<file path="config.mk">
export PLATFORM = ihp-sg13g2
export DESIGN_NAME = uart_rx_flat
export DESIGN_NICKNAME = d
export VERILOG_FILES = /design/src/rtl/uart_rx_if.sv /design/src/rtl/uart_rx.sv /design/src/flat_wrapper.sv
export SDC_FILE = /design/constraint.sdc
export NUM_CORES = 1
export LEC_CHECK = 0
export BUFFER_PORTS_ARGS = -buffer_cell sg13g2_buf_2
export CAP_MARGIN = 40
export CORE_MARGIN = 35
export CORE_UTILIZATION = 49
export CTS_BUF_LIST = sg13g2_buf_4 sg13g2_buf_8 sg13g2_buf_16
export CTS_CLUSTER_SIZE = 6
export DETAILED_ROUTE_END_ITERATION = 10
export GPL_TIMING_DRIVEN = 0
export PLACE_DENSITY = 0.75
export SETUP_SLACK_MARGIN = 0.3
export SYNTH_ARGS = -nofsm -noshare
export SYNTH_HDL_FRONTEND = slang
export SYNTH_SLANG_ARGS = --single-unit
</file>
<file path="constraint.sdc">
create_clock -name clock -period 1.8 [get_ports clock]
set_input_delay 0.36 -clock clock [delete_from_list [all_inputs] [get_ports clock]]
set_output_delay 0.36 -clock clock [all_outputs]
set_load 0.05 [all_outputs]
</file>
<file path="src/rtl/uart_rx_if.sv">
// uart_rx_if: serial line, frame configuration and received-character status bundle
interface uart_rx_if;
  logic       serial_in;
  logic [1:0] baud_rate;
  logic [1:0] parity_type;
  logic       stop_bits;
  logic       data_length;
  logic [7:0] data_out;
  logic       parity_error;
  logic       frame_error;
  logic       rx_active;
  logic       rx_done;
  modport master (
    output serial_in, baud_rate, parity_type, stop_bits, data_length,
    input  data_out, parity_error, frame_error, rx_active, rx_done
  );
  modport slave (
    input  serial_in, baud_rate, parity_type, stop_bits, data_length,
    output data_out, parity_error, frame_error, rx_active, rx_done
  );
endinterface

</file>
<file path="src/rtl/uart_rx.sv">
// uart_rx: asynchronous serial receiver with configurable rate, length, parity and stop bits
module uart_rx #(
  parameter int BASE_DIV    = 2606,
  parameter int SYNC_STAGES = 2
) (
  input logic   clock,
  input logic   rst,
  uart_rx_if.slave bus
);
  localparam int CW = $clog2(BASE_DIV * 8 + 1);
  typedef enum logic [2:0] {IDLE, START, DATA, PARITY, STOP, DONE} state_t;
  state_t r_state, w_next;
  logic [SYNC_STAGES-1:0] r_sync;
  logic r_prev;
  logic w_rx, w_fall, w_tick, w_par_en, w_last_bit, w_active, w_done;
  logic [CW-1:0] r_cnt, w_period, w_period_in;
  logic [1:0] r_baud, r_par;
  logic r_sb, r_dl, r_stop_idx;
  logic [2:0] r_idx;
  logic [7:0] r_shift, r_data_out;
  logic r_par_err, r_frm_err, r_perr_out, r_ferr_out;
  assign w_rx        = r_sync[SYNC_STAGES-1];
  assign w_fall      = r_prev & ~w_rx;
  assign w_tick      = r_cnt == '0;
  assign w_period    = CW'(BASE_DIV) << (2'd3 - r_baud);
  assign w_period_in = CW'(BASE_DIV) << (2'd3 - bus.baud_rate);
  assign w_par_en    = ^r_par;
  assign w_last_bit  = r_idx == {2'b11, r_dl};
  assign bus.data_out     = r_data_out;
  assign bus.parity_error = r_perr_out;
  assign bus.frame_error  = r_ferr_out;
  assign bus.rx_active    = w_active;
  assign bus.rx_done      = w_done;
  // Synchronize the line and keep one delayed copy for falling-edge detection
  always_ff @(posedge clock or posedge rst)
    if (rst) begin
      r_sync <= '1;
      r_prev <= 1'b1;
    end else begin
      r_sync <= {r_sync[SYNC_STAGES-2:0], bus.serial_in};
      r_prev <= w_rx;
    end
  // State register
  always_ff @(posedge clock or posedge rst)
    if (rst) r_state <= IDLE;
    else     r_state <= w_next;
  // Next-state logic and status outputs
  always_comb begin
    w_next   = r_state;
    w_active = (r_state != IDLE) && (r_state != DONE);
    w_done   = r_state == DONE;
    case (r_state)
      IDLE:    w_next = w_fall ? START : IDLE;
      START:   w_next = w_tick ? (w_rx ? IDLE : DATA) : START;
      DATA:    w_next = (w_tick && w_last_bit) ? (w_par_en ? PARITY : STOP) : DATA;
      PARITY:  w_next = w_tick ? STOP : PARITY;
      STOP:    w_next = (w_tick && r_stop_idx == r_sb) ? DONE : STOP;
      default: w_next = IDLE;
    endcase
  end
  // Bit timing, configuration latch, character assembly and result registers
  always_ff @(posedge clock or posedge rst)
    if (rst) begin
      r_cnt      <= '0;
      r_baud     <= '0;
      r_par      <= '0;
      r_sb       <= 1'b0;
      r_dl       <= 1'b0;
      r_stop_idx <= 1'b0;
      r_idx      <= '0;
      r_shift    <= '0;
      r_par_err  <= 1'b0;
      r_frm_err  <= 1'b0;
      r_data_out <= '0;
      r_perr_out <= 1'b0;
      r_ferr_out <= 1'b0;
    end else if (r_state == IDLE) begin
      if (w_fall) begin
        r_cnt      <= (w_period_in >> 1) - CW'(1);
        r_baud     <= bus.baud_rate;
        r_par      <= bus.parity_type;
        r_sb       <= bus.stop_bits;
        r_dl       <= bus.data_length;
        r_stop_idx <= 1'b0;
        r_idx      <= '0;
        r_shift    <= '0;
        r_par_err  <= 1'b0;
        r_frm_err  <= 1'b0;
      end
    end else if (r_state != DONE) begin
      r_cnt <= w_tick ? w_period - CW'(1) : r_cnt - CW'(1);
      if (w_tick) begin
        if (r_state == DATA) begin
          r_shift[r_idx] <= w_rx;
          r_idx          <= r_idx + 3'd1;
        end
        if (r_state == PARITY) r_par_err <= ^r_shift ^ w_rx ^ r_par[0];
        if (r_state == STOP) begin
          r_frm_err  <= r_frm_err | ~w_rx;
          r_stop_idx <= 1'b1;
          if (w_next == DONE) begin
            r_data_out <= r_shift;
            r_perr_out <= r_par_err;
            r_ferr_out <= r_frm_err | ~w_rx;
          end
        end
      end
    end
endmodule

</file>
<file path="src/flat_wrapper.sv">
// flat-port wrapper written by rule: the top's interface ports become plain ports
module uart_rx_flat 
#(
  parameter int BASE_DIV    = 2606,
  parameter int SYNC_STAGES = 2
)
  (clock, rst, bus_serial_in, bus_baud_rate, bus_parity_type, bus_stop_bits, bus_data_length, bus_data_out, bus_parity_error, bus_frame_error, bus_rx_active, bus_rx_done);
  uart_rx_if bus_i ();
  input logic clock;
  input logic rst;
  input wire logic [$bits(bus_i.serial_in)-1:0] bus_serial_in;
  input wire logic [$bits(bus_i.baud_rate)-1:0] bus_baud_rate;
  input wire logic [$bits(bus_i.parity_type)-1:0] bus_parity_type;
  input wire logic [$bits(bus_i.stop_bits)-1:0] bus_stop_bits;
  input wire logic [$bits(bus_i.data_length)-1:0] bus_data_length;
  output wire logic [$bits(bus_i.data_out)-1:0] bus_data_out;
  output wire logic [$bits(bus_i.parity_error)-1:0] bus_parity_error;
  output wire logic [$bits(bus_i.frame_error)-1:0] bus_frame_error;
  output wire logic [$bits(bus_i.rx_active)-1:0] bus_rx_active;
  output wire logic [$bits(bus_i.rx_done)-1:0] bus_rx_done;
  assign bus_i.serial_in = bus_serial_in;
  assign bus_i.baud_rate = bus_baud_rate;
  assign bus_i.parity_type = bus_parity_type;
  assign bus_i.stop_bits = bus_stop_bits;
  assign bus_i.data_length = bus_data_length;
  assign bus_data_out = bus_i.data_out;
  assign bus_parity_error = bus_i.parity_error;
  assign bus_frame_error = bus_i.frame_error;
  assign bus_rx_active = bus_i.rx_active;
  assign bus_rx_done = bus_i.rx_done;
  uart_rx #(.BASE_DIV(BASE_DIV), .SYNC_STAGES(SYNC_STAGES)) u_core (.clock(clock), .rst(rst), .bus(bus_i));
endmodule
</file>
==> run summary, run 1 <==
outcome -> finished with violations
failing checks -> setup timing
cells on worst reg2reg path -> 22
Worst-Skew Late Latency -> 240 ps
final std cells w/o fill -> 490
Sink Count -> 51
Buffers on Ports -> 20
Initial Util -> 50.8%
Top Ports -> 21
ANT nets after route -> 0
CTS Hold Bufs -> 0
post-DR vias/cell -> 7.26
Synth cell types -> 31
final WL -> 15.7 mm
PwrDens -> 485 nW/um^2
net count after synthesis -> 346
Req. time, crit path -> 1930 ps
post-DP HPWL -> 8.71 mm
FMAX -> 454 MHz
Die Wd -> 175 um
RSZ-0062 raised after global routing -> true
Reg2Reg Capture Point -> u_core.r_cnt[13]
worst flop-to-flop path startpoint -> u_core.r_state[0]
first-pass GRT wire length -> 20.3 mm
DR vias -> 3555
CP max FO -> 2
CTS tree -> done
hold slack -> 197 ps
leakage power -> 267 nW
worst slew pin tran -> 309 ps
Max Transition Viols Final -> 0
pins over their fanout limit -> 0
setup ws final -> -403 ps
Ant. Diodes -> 0
dpl cells -> 381
Worst Hold Endpoint -> u_core.r_sync[1]
sequential area share after synthesis -> 45.8%
CP endpoint kind -> flop
Rows -> 27
hold wc startpoint -> u_core.r_sync[0]
die height -> 175 um
root buffer cell -> buf_4
share of layout cells above drive strength 1 -> 24.3%
initial drt markers -> 344
leading area contributor after synthesis -> dfrbpq_1
worst hold path type -> flop to flop
cts bufs inserted -> 9
Yosys reg bits -> 51
reg2reg setup slack -> -400 ps
period utilisation layout -> 122%
DRT Metal2 WL -> 7.09 mm
Syn-to-layout area delta -> 42.0%
die area -> 30800 um^2
Worst setup SP type -> flop
Post-Syn Area -> 5450 um^2
clk buf depth -> 2
Clock transition at path regs -> 60 ps
total power -> 3.76 mW
Metal4 Wirelength -> 2.16 mm
post-placement cell area -> 5810 um^2
Metal3 wire length -> 6.44 mm
Residual DRC -> 0
GR Overflow Total -> 0
initial antenna violation count -> 0
top cells by area, synth -> dfrbpq_1 46%, mux2_1 7.0%, o21ai_1 6.8%
Hold Vio Cnt, Final -> 0
Final min period -> 2200 ps
CP arrival -> 2330 ps
routability cong. -> 0.467
yosys warns -> 1
synthesized instance count -> 337
MaxCap Viol Count -> 0
Wirelength per Cell -> 32.1 um
final-stage net count -> 496
maximum number of pins on one net before global-route repair -> 9
GRT Total Usage -> 5.61%
Setup TNS -> -3290 ps
Worst Hold Path Cells -> 0
Place WS -> -479 ps
# Taps -> 0
H-tree lvl count -> 3
vias in the first global route -> 2987
Worst VDD drop -> 6.98 mV
Design Area, Final -> 7740 um^2
core area -> 10700 um^2
first-pass detailed-route iteration total -> 5
Util after Layout -> 72.1%
count of final setup violators -> 14
area share of the largest cell type after synthesis -> 45.8%
Crit Path Category -> flop to flop
clk_skew -> 14.7 ps
mean post-synth cell area -> 16.2 um^2
relative max-transition margin -> 87.7%
-- Yosys cell counts --
cell type and count:
nor4_1 3, a22oi_1 6, nand4_1 12, buf_8 2, nand3_1 13, and4_1 4
buf_4 2, a221oi_1 8, nor2b_1 5, buf_2 2, nor3_2 3, or4_1 4
buf_1 11, o21ai_1 41, nor2_1 29, dfrbpq_1 51, nand2b_1 6, nand2_2 1
and2_1 8, mux2_1 21, nor3_1 11, or2_1 2, nand3b_1 3, a21oi_1 25
xor2_1 4, inv_1 15, or3_1 5, a21o_1 2, nand2_1 24, xnor2_1 12
nor4_2 2
-- how the worst max path moves through the flow --
stage	startpoint	end	slack [ps]	cells past startpoint
6_report	u_core.r_state[0]	u_core.r_cnt[13]	-400	22
3_5_place_dp	u_core.r_state[0]	u_core.r_cnt[13]	-480	12
5_1_grt	u_core.r_state[0]	u_core.r_cnt[13]	-550	22
3_3_place_gp	rst	u_core.r_sb	-100	2
2_1_floorplan	rst	u_core.bus.data_out[0]	340	1
4_1_cts	u_core.r_state[0]	u_core.r_cnt[13]	-160	22
-- critical path, stage by stage (launching register included) --
cell and delay (ps):
dfrbpq_2 200, buf_8 70, buf_16 60, or3_1 110, buf_8 90, buf_16 60, o21ai_1 90, buf_1 90
buf_1 70, buf_2 80, buf_2 80, buf_1 70, buf_1 70, buf_1 70, buf_1 70, buf_1 70
buf_2 80, buf_2 70, buf_1 70, a221oi_1 140, nand4_1 160, nor3_2 130, nand3b_1 90
-- layout make-up --
cell class,instances,area (um^2)
Fill cell,416,2990
Multi-Input combinational cell,254,2790
Sequential cell,51,2510
Timing Repair Buffer,139,1880
Buffer,17,319
Clock buffer,9,131
Inverter,15,83.5
Clock inverter,5,27.2
-- sequential cells by signal (all words and copies together), names as in the netlist, 2 cells and up --
signal / count
u_core.bus.data_out: 8
u_core.r_baud: 2
u_core.r_cnt: 15
u_core.r_idx: 3
u_core.r_par: 2
u_core.r_shift: 8
u_core.r_state: 3
u_core.r_sync: 2
-- cell families (layout without fill, tap and decap cells) --
kind of cell | after synthesis | in the layout | share of synthesized area [%]
AO/OA/AOI/OAI | 82 | 82 | 14.8
XOR/XNOR | 16 | 16 | 4.26
buffers and inverters | 32 | 185 | 4.69
flip-flops | 51 | 51 | 45.8
multiplexers | 21 | 21 | 6.99
AND/OR/NAND/NOR | 135 | 135 | 23.4
-- where the power goes --
group / switching, mW / internal, mW
sequential: 0.169 / 1.81
combinational: 0.636 / 0.679
clock: 0.273 / 0.193
total: 1.08 / 2.68
-- routing by layer --
metal / track usage (%) / vias to the layer above / part of all wire (%)
Metal5: 0 / - / 0.26
Metal4: 0.722 / 12 / 14
Metal3: 8.54 / 314 / 41
Metal2: 13.8 / 1672 / 45
Metal1: - / 1557 / -
-- cell usage in the layout (no fill, tap or decap), drive strengths merged --
cell type	instances
a21o	2
a21oi	25
a221oi	8
a22oi	6
and2	8
and4	4
buf	165
dfrbpq	51
inv	20
mux2	21
nand2	25
nand2b	6
nand3	13
nand3b	3
nand4	12
nor2	29
nor2b	5
nor3	14
nor4	5
o21ai	41
or2	2
or3	5
or4	4
xnor2	12
xor2	4
-- timing repair --
action	in CTS	in global routing
setup buffers	52	43
pin swaps	23	41
gates resized for setup	68	72
setup endpoints to repair	46	40
Note: power is estimated with default switching activity, not from simulation.
==> run 2: changes to the inputs <==
- ABC_AREA: not set -> 1
- PLACE_DENSITY: 0.75 -> 0.76
==> run 2 against run 1 <==
The run still ends with setup timing unresolved; final cell count shrank 8.0%; wire length shrank 30%; combinational power shrank 36%; worst hold slack is essentially flat; first-iteration DRC count shrank 55%; die area shrank 4.6%; critical path type unchanged; critical endpoint is now u_core.r_cnt[3]; largest power group unchanged.
==> run summary, run 2 <==
outcome -> finished with violations
failing checks -> setup timing
Req. time, crit path -> 1930 ps (about the same)
Multi-input gate area -> 2270 um^2 (-19%)
Residual DRC -> 0 (unchanged)
Layout fillers -> 498 (+20%)
Worst VDD drop -> 7.33 mV (+5.0%)
Metal4 Wirelength -> 1.10 mm (-49%)
MaxCap Viol Count -> 0 (unchanged)
Post-Syn Area -> 5040 um^2 (-7.6%)
Switching Power -> 0.793 mW (-26%)
Worst-Skew Late Latency -> 240 ps (about the same)
Buffers on Ports -> 20 (unchanged)
core area -> 9950 um^2 (-7.2%)
critical-path cell list -> nor2_2, nand2_2, nor2_2, nand2_2, buf_8, nor2_2, o21ai_1, buf_1, buf_1, buf_1, buf_1, buf_1, buf_1, buf_1, buf_1, buf_1, buf_1, buf_2, nand2_2, inv_2, nor2_2, nor3_2, a21oi_2
H-tree lvl count -> 3 (unchanged)
worst hold path type -> flop to flop
Post-synth top cells -> 51 x dfrbpq_1, 50 x inv_1, 39 x nand2_1, 37 x nor2_1, 29 x o21ai_1
area share of the largest cell type after synthesis -> 49.6% (+3.8 points)
Syn-to-layout area delta -> 26.8%
Ant. Diodes -> 0 (unchanged)
initial antenna violation count -> 0 (unchanged)
GR Overflow Total -> 0 (unchanged)
CTS tree -> done
Reg power frac -> 59.6% (+7.0 points)
dpl cells -> 375 (-1.6%)
root buffer cell -> buf_4
clk buf depth -> 2 (unchanged)
worst slew pin tran -> 399 ps (+90.1 ps)
share of layout cells above drive strength 1 -> 26.8% (+2.5 points)
net count after synthesis -> 345 (-0.29%)
Top Ports -> 21 (unchanged)
die height -> 171 um (-2.3%)
Hold Vio Cnt, Final -> 0 (unchanged)
mean post-synth cell area -> 15.0 um^2 (-7.3%)
clk_skew -> 15.9 ps (+1.18 ps)
Synth cell types -> 29 (-6.5%)
leakage power -> 266 nW (-0.48%)
Max Transition Viols Final -> 0 (unchanged)
max reg flops -> 15 (unchanged)
sequential area share after synthesis -> 49.6% (+3.8 points)
commonest non-fill, non-tap cells in the layout -> 66 x buf_1, 48 x inv_1, 36 x dfrbpq_1
routability cong. -> 0.477 (+2.0%)
CP arrival -> 2000 ps (-330 ps)
pins over their fanout limit -> 0 (unchanged)
post-DP HPWL -> 7.23 mm (-17%)
Rows -> 26 (-3.7%)
maximum number of pins on one net before global-route repair -> 9 (unchanged)
cts bufs inserted -> 9 (unchanged)
Initial Util -> 50.6% (-0.20 points)
DR top layer -> Metal4
relative max-transition margin -> 84.1% (-3.6 points)
PwrDens -> 496 nW/um^2 (+2.2%)
first-pass GRT wire length -> 16.3 mm (-19%)
Sw Ratio -> 25.0% (-3.7 points)
total power -> 3.17 mW (-16%)
synthesized instance count -> 336 (-0.30%)
Worst setup SP type -> flop
Clk pwr share -> 14.1% (+1.7 points)
Crit Path Category -> flop to flop
# Taps -> 0 (unchanged)
Final min period -> 1870 ps (-329 ps)
DRT Metal2 WL -> 5.55 mm (-22%)
die area -> 29400 um^2 (-4.6%)
Wirelength per Cell -> 24.6 um (-24%)
DR vias -> 2761 (-22%)
Comb pwr share -> 26.3% (-8.7 points)
Clock transition at path regs -> 60 ps (about the same)
final std cells w/o fill -> 451 (-8.0%)
commonest non-fill, non-tap cell in the layout -> buf_1
hold slack -> 196 ps (-0.307 ps)
RSZ-0062 raised after global routing -> true
final-stage net count -> 457 (-7.9%)
top cells by area, synth -> dfrbpq_1 50%, nand2_1 5.6%, inv_1 5.4%
Util after Layout -> 64.2% (-8.0 points)
GRT Total Usage -> 4.87% (-0.74 points)
post-DR vias/cell -> 6.12 (-16%)
predominant post-synthesis flop cell -> dfrbpq_1
most used cell, CP -> buf_1
Biggest register -> u_core.r_cnt
register area -> 2530 um^2 (+0.65%)
first-pass detailed-route iteration total -> 4 (-1)
Sink Count -> 51 (unchanged)
period utilisation layout -> 104% (-18 points)
Metal3 wire length -> 4.42 mm (-31%)
final WL -> 11.1 mm (-30%)
ANT nets after route -> 0 (unchanged)
CP endpoint kind -> flop
count of final setup violators -> 5 (-9)
vias in the first global route -> 2579 (-14%)
Yosys reg bits -> 51 (unchanged)
setup ws final -> -73.8 ps (+329 ps)
Max stage delay on crit path -> 210 ps (about the same)
CTS Hold Bufs -> 0 (unchanged)
FMAX -> 534 MHz (+18%)
yosys warns -> 1 (unchanged)
Critical Path Slowest Stage Cell -> dfrbpq_2
leading area contributor after synthesis -> dfrbpq_1
Die Wd -> 171 um (-2.3%)
Internal Pwr Total -> 2.37 mW (-11%)
leading cell type by number of instances after synthesis -> dfrbpq_1
initial drt markers -> 155 (-55%)
CP max FO -> 4 (+2)
## run 2: area by class of cell
class | instances | area share [%]
inverter | 54 | 5.26
buffer | 8 | 1.99
multi-input combinational | 223 | 35.5
clock buffer | 9 | 2.05
sequential | 51 | 39.5
timing repair buffer | 101 | 15.3
clock inverter | 5 | 0.426
## run 2: path summary, 6_finish.rpt
| check | from | endpoint | slack, ps | cells after the start |
|---|---|---|---|---|
| max in group asynchronous | rst | u_core.r_cnt[1] | 740 | 5 |
| setup / recovery | u_core.r_cnt[5] | u_core.r_cnt[3] | -70 | 23 |
| min in group asynchronous | rst | u_core.r_prev | 660 | 4 |
| setup reg to reg | u_core.r_cnt[5] | u_core.r_cnt[3] | -70 | 23 |
| hold / removal | u_core.r_sync[0] | u_core.r_sync[1] | 200 | 0 |
| hold reg to reg | u_core.r_sync[0] | u_core.r_sync[1] | 200 | 0 |
## run 2: cells by family (layout without fill, tap and decap cells)
logic type,Yosys count,after routing,synth area share (%)
AND/OR/NAND/NOR,129,129,21.4
multiplexers,9,9,3.24
AO/OA/AOI/OAI,72,72,14.0
XOR/XNOR,13,13,3.75
buffers and inverters,62,177,8.00
flip-flops,51,51,49.6
## run 2: critical path: cells and delay by family (launching register included)
kind / cells / cell delay [ps]
compound gates: 2 / 130
buf+inv: 13 / 910
flops: 1 / 210
simple gates: 8 / 530
## run 2: metal layers
metal   global-route usage, %  vias up
Metal5                      0        -
Metal4                  0.321        0
Metal3                   7.19      161
Metal2                   12.6     1227
Metal1                      -     1373
## run 2: repair_timing
action	in CTS	in global routing
hold endpoints to repair	0	0
setup endpoints to repair	36	37
resized for setup	48	38
gates cloned	0	0
pin swaps	17	23
setup buffers	46	16
## run 2: power by group through the flow
| stage | logic (mW) | registers [mW] | clock network (mW) |
|---|---|---|---|
| 2_1_floorplan | 0.430 | 1.86 | 0 |
| 3_3_place_gp | 0.514 | 1.88 | 0 |
| 3_5_place_dp | 0.535 | 1.88 | 0 |
| 4_1_cts | 0.682 | 1.87 | 0.457 |
| 5_1_grt | 0.900 | 1.90 | 0.500 |
| 6_report | 0.832 | 1.89 | 0.447 |
## run 2: stage by stage
step / area (um^2) / TNS [ps] / worst slack, ps
after floorplan: 5070 / 0 / 128
after global placement: 5250 / -4160 / -243
after detailed placement: 5390 / -1040 / -257
after CTS: 6060 / 0 / 42.0
after global routing: 6390 / -975 / -158
final: 6390 / -221 / -73.8
==> run 3: changes to the inputs <==
- CTS_CLUSTER_SIZE: 6 -> 8
- TNS_END_PERCENT: not set -> 5
==> run 3 against run 2 <==
The flow now finishes without violations; power is 7.2% lower; maximum frequency is 7.0% higher; flip-flop and latch count unchanged.
==> run summary, run 3 (synthesis results as in run 2) <==
MaxCap Viol Count -> 0 (unchanged)
final WL -> 9.89 mm (-11%)
worst slew pin tran -> 304 ps (-94.8 ps)
Sink Count -> 51 (unchanged)
Metal4 Wirelength -> 639 um (-42%)
commonest non-fill, non-tap cell in the layout -> inv_1
period utilisation layout -> 97.3% (-6.9 points)
leakage power -> 287 nW (+7.8%)
max reg flops -> 15 (unchanged)
PwrDens -> 501 nW/um^2 (+1.1%)
initial drt markers -> 277 (+79%)
GRT Total Usage -> 4.57% (-0.30 points)
routability cong. -> 0.482 (+1.1%)
Hold Vio Cnt, Final -> 0 (unchanged)
Wirelength per Cell -> 23.9 um (-2.7%)
CP endpoint kind -> flop
worst hold path type -> flop to flop
Max stage delay on crit path -> 210 ps (about the same)
pins over their fanout limit -> 0 (unchanged)
first-pass GRT wire length -> 15.0 mm (-8.1%)
worst flop-to-flop path startpoint -> u_core.r_state[2]
vias in the first global route -> 2457 (-4.7%)
FMAX -> 571 MHz (+7.0%)
Worst Setup EP -> u_core.r_cnt[13]
Rows -> 26 (unchanged)
Worst Setup SP -> u_core.r_state[2]
count of final setup violators -> 0 (-5)
commonest non-fill, non-tap cells in the layout -> 52 x inv_1, 40 x dfrbpq_1, 38 x buf_1
Layout fillers -> 540 (+8.4%)
dpl cells -> 375 (unchanged)
die area -> 29400 um^2 (unchanged)
relative max-transition margin -> 87.9% (+3.8 points)
root buffer cell -> buf_4
Buffers on Ports -> 20 (unchanged)
# Taps -> 0 (unchanged)
Clock transition at path regs -> 50 ps (about the same)
clk buf depth -> 2 (unchanged)
critical-path cell list -> nor2_2, nand2_2, buf_1, nor2_2, nand2_2, o21ai_1, a21oi_2, nand3_1, nor3_2, nand4_1, buf_2, nor3_2, nand3_1, nand2_1, nand2_1, nand2_1, nand2_1
Critical Path Slowest Stage Cell -> dfrbpq_2
Syn-to-layout area delta -> 16.4%
die height -> 171 um (unchanged)
Final min period -> 1750 ps (-123 ps)
Worst setup SP type -> flop
reg2reg setup slack -> 50 ps (+120 ps)
H-tree lvl count -> 3 (unchanged)
maximum number of pins on one net before global-route repair -> 9 (unchanged)
clk_skew -> 7.37 ps (-8.52 ps)
cells on worst reg2reg path -> 17 (-26%)
cts bufs inserted -> 9 (unchanged)
Initial Util -> 50.6% (unchanged)
Crit Path Category -> flop to flop
final-stage net count -> 420 (-8.1%)
CTS tree -> done
Biggest register -> u_core.r_cnt
first-pass detailed-route iteration total -> 4 (unchanged)
Reg2Reg Capture Point -> u_core.r_cnt[13]
outcome -> complete, no violations
CP arrival -> 1870 ps (-130 ps)
Max Transition Viols Final -> 0 (unchanged)
Residual DRC -> 0 (unchanged)
final std cells w/o fill -> 414 (-8.2%)
GR Overflow Total -> 0 (unchanged)
Setup TNS -> 0 ps (+221 ps)
CP max FO -> 4 (unchanged)
post-DR vias/cell -> 6.19 (+1.1%)
Req. time, crit path -> 1920 ps (about the same)
CTS Hold Bufs -> 0 (unchanged)
Die Wd -> 171 um (unchanged)
DR vias -> 2563 (-7.2%)
post-DP HPWL -> 7.44 mm (+2.9%)
ANT nets after route -> 0 (unchanged)
Metal3 wire length -> 4.09 mm (-7.6%)
Ant. Diodes -> 0 (unchanged)
RSZ-0062 raised after global routing -> true
Worst-Skew Late Latency -> 240 ps (about the same)
core area -> 9950 um^2 (unchanged)
Worst VDD drop -> 5.21 mV (-29%)
Util after Layout -> 58.9% (-5.3 points)
DRT Metal2 WL -> 5.16 mm (-7.0%)
Top Ports -> 21 (unchanged)
most used cell, CP -> nand2_1
share of layout cells above drive strength 1 -> 20.5% (-6.3 points)
initial antenna violation count -> 0 (unchanged)
run 3: worst min path at each step:
stage	startpoint	end	slack (ps)	cells past startpoint
CTS	u_core.r_sync[0]	u_core.r_sync[1]	200	0
finish	u_core.r_sync[0]	u_core.r_sync[1]	200	0
global route	bus_serial_in	u_core.r_sync[0]	190	2
floorplan	u_core.r_sync[0]	u_core.r_sync[1]	180	0
detailed placement	u_core.r_sync[0]	u_core.r_sync[1]	190	0
global placement	u_core.r_sync[0]	u_core.r_sync[1]	190	0
run 3: power by group:
group	total, mW	switching [mW]	internal [mW]
logic	0.622	0.355	0.268
registers	1.87	0.0844	1.79
clock network	0.443	0.250	0.193
total	2.94	0.689	2.25
run 3: timing repair:
action	in CTS	in global routing
setup buffers	20	5
resized for setup	21	23
pin swaps	13	11
endpoints found under the setup margin	38	43
run 3: cell type report:
class	instances	area, um^2	area share (%)
Clock buffer	9	131	2.23
Inverter	54	310	5.29
Clock inverter	5	27.2	0.464
Sequential cell	51	2520	43.0
Multi-Input combinational cell	223	2190	37.3
Buffer	8	105	1.80
Timing Repair Buffer	64	584	9.97
run 3: metal layers:
metal | vias to the layer above | part of all wire [%] | GRT usage, %
Metal4 | 0 | 6.5 | 0
Metal5 | - | 0 | 0
Metal1 | 1293 | - | -
Metal2 | 1159 | 52 | 11.8
Metal3 | 111 | 41 | 6.99
run 3: worst max-delay path, delay by kind of cell (launching register included):
kind            cells  cell delay (ps)
buf+inv             2              210
flops               1              210
compound gates      2              200
simple gates       13             1020
run 3: metrics by stage:
stage          hold WS, ps  power (mW)  instance area, um^2  worst slack (ps)
3_3_place_gp           186        2.39                 5230              -326
3_5_place_dp           185        2.43                 5360              -335
6_report               195        2.94                 5860              49.5
5_1_grt                191        3.07                 5860             -68.9
2_1_floorplan          184        2.28                 5040              76.3
4_1_cts                195        2.92                 5740              76.1
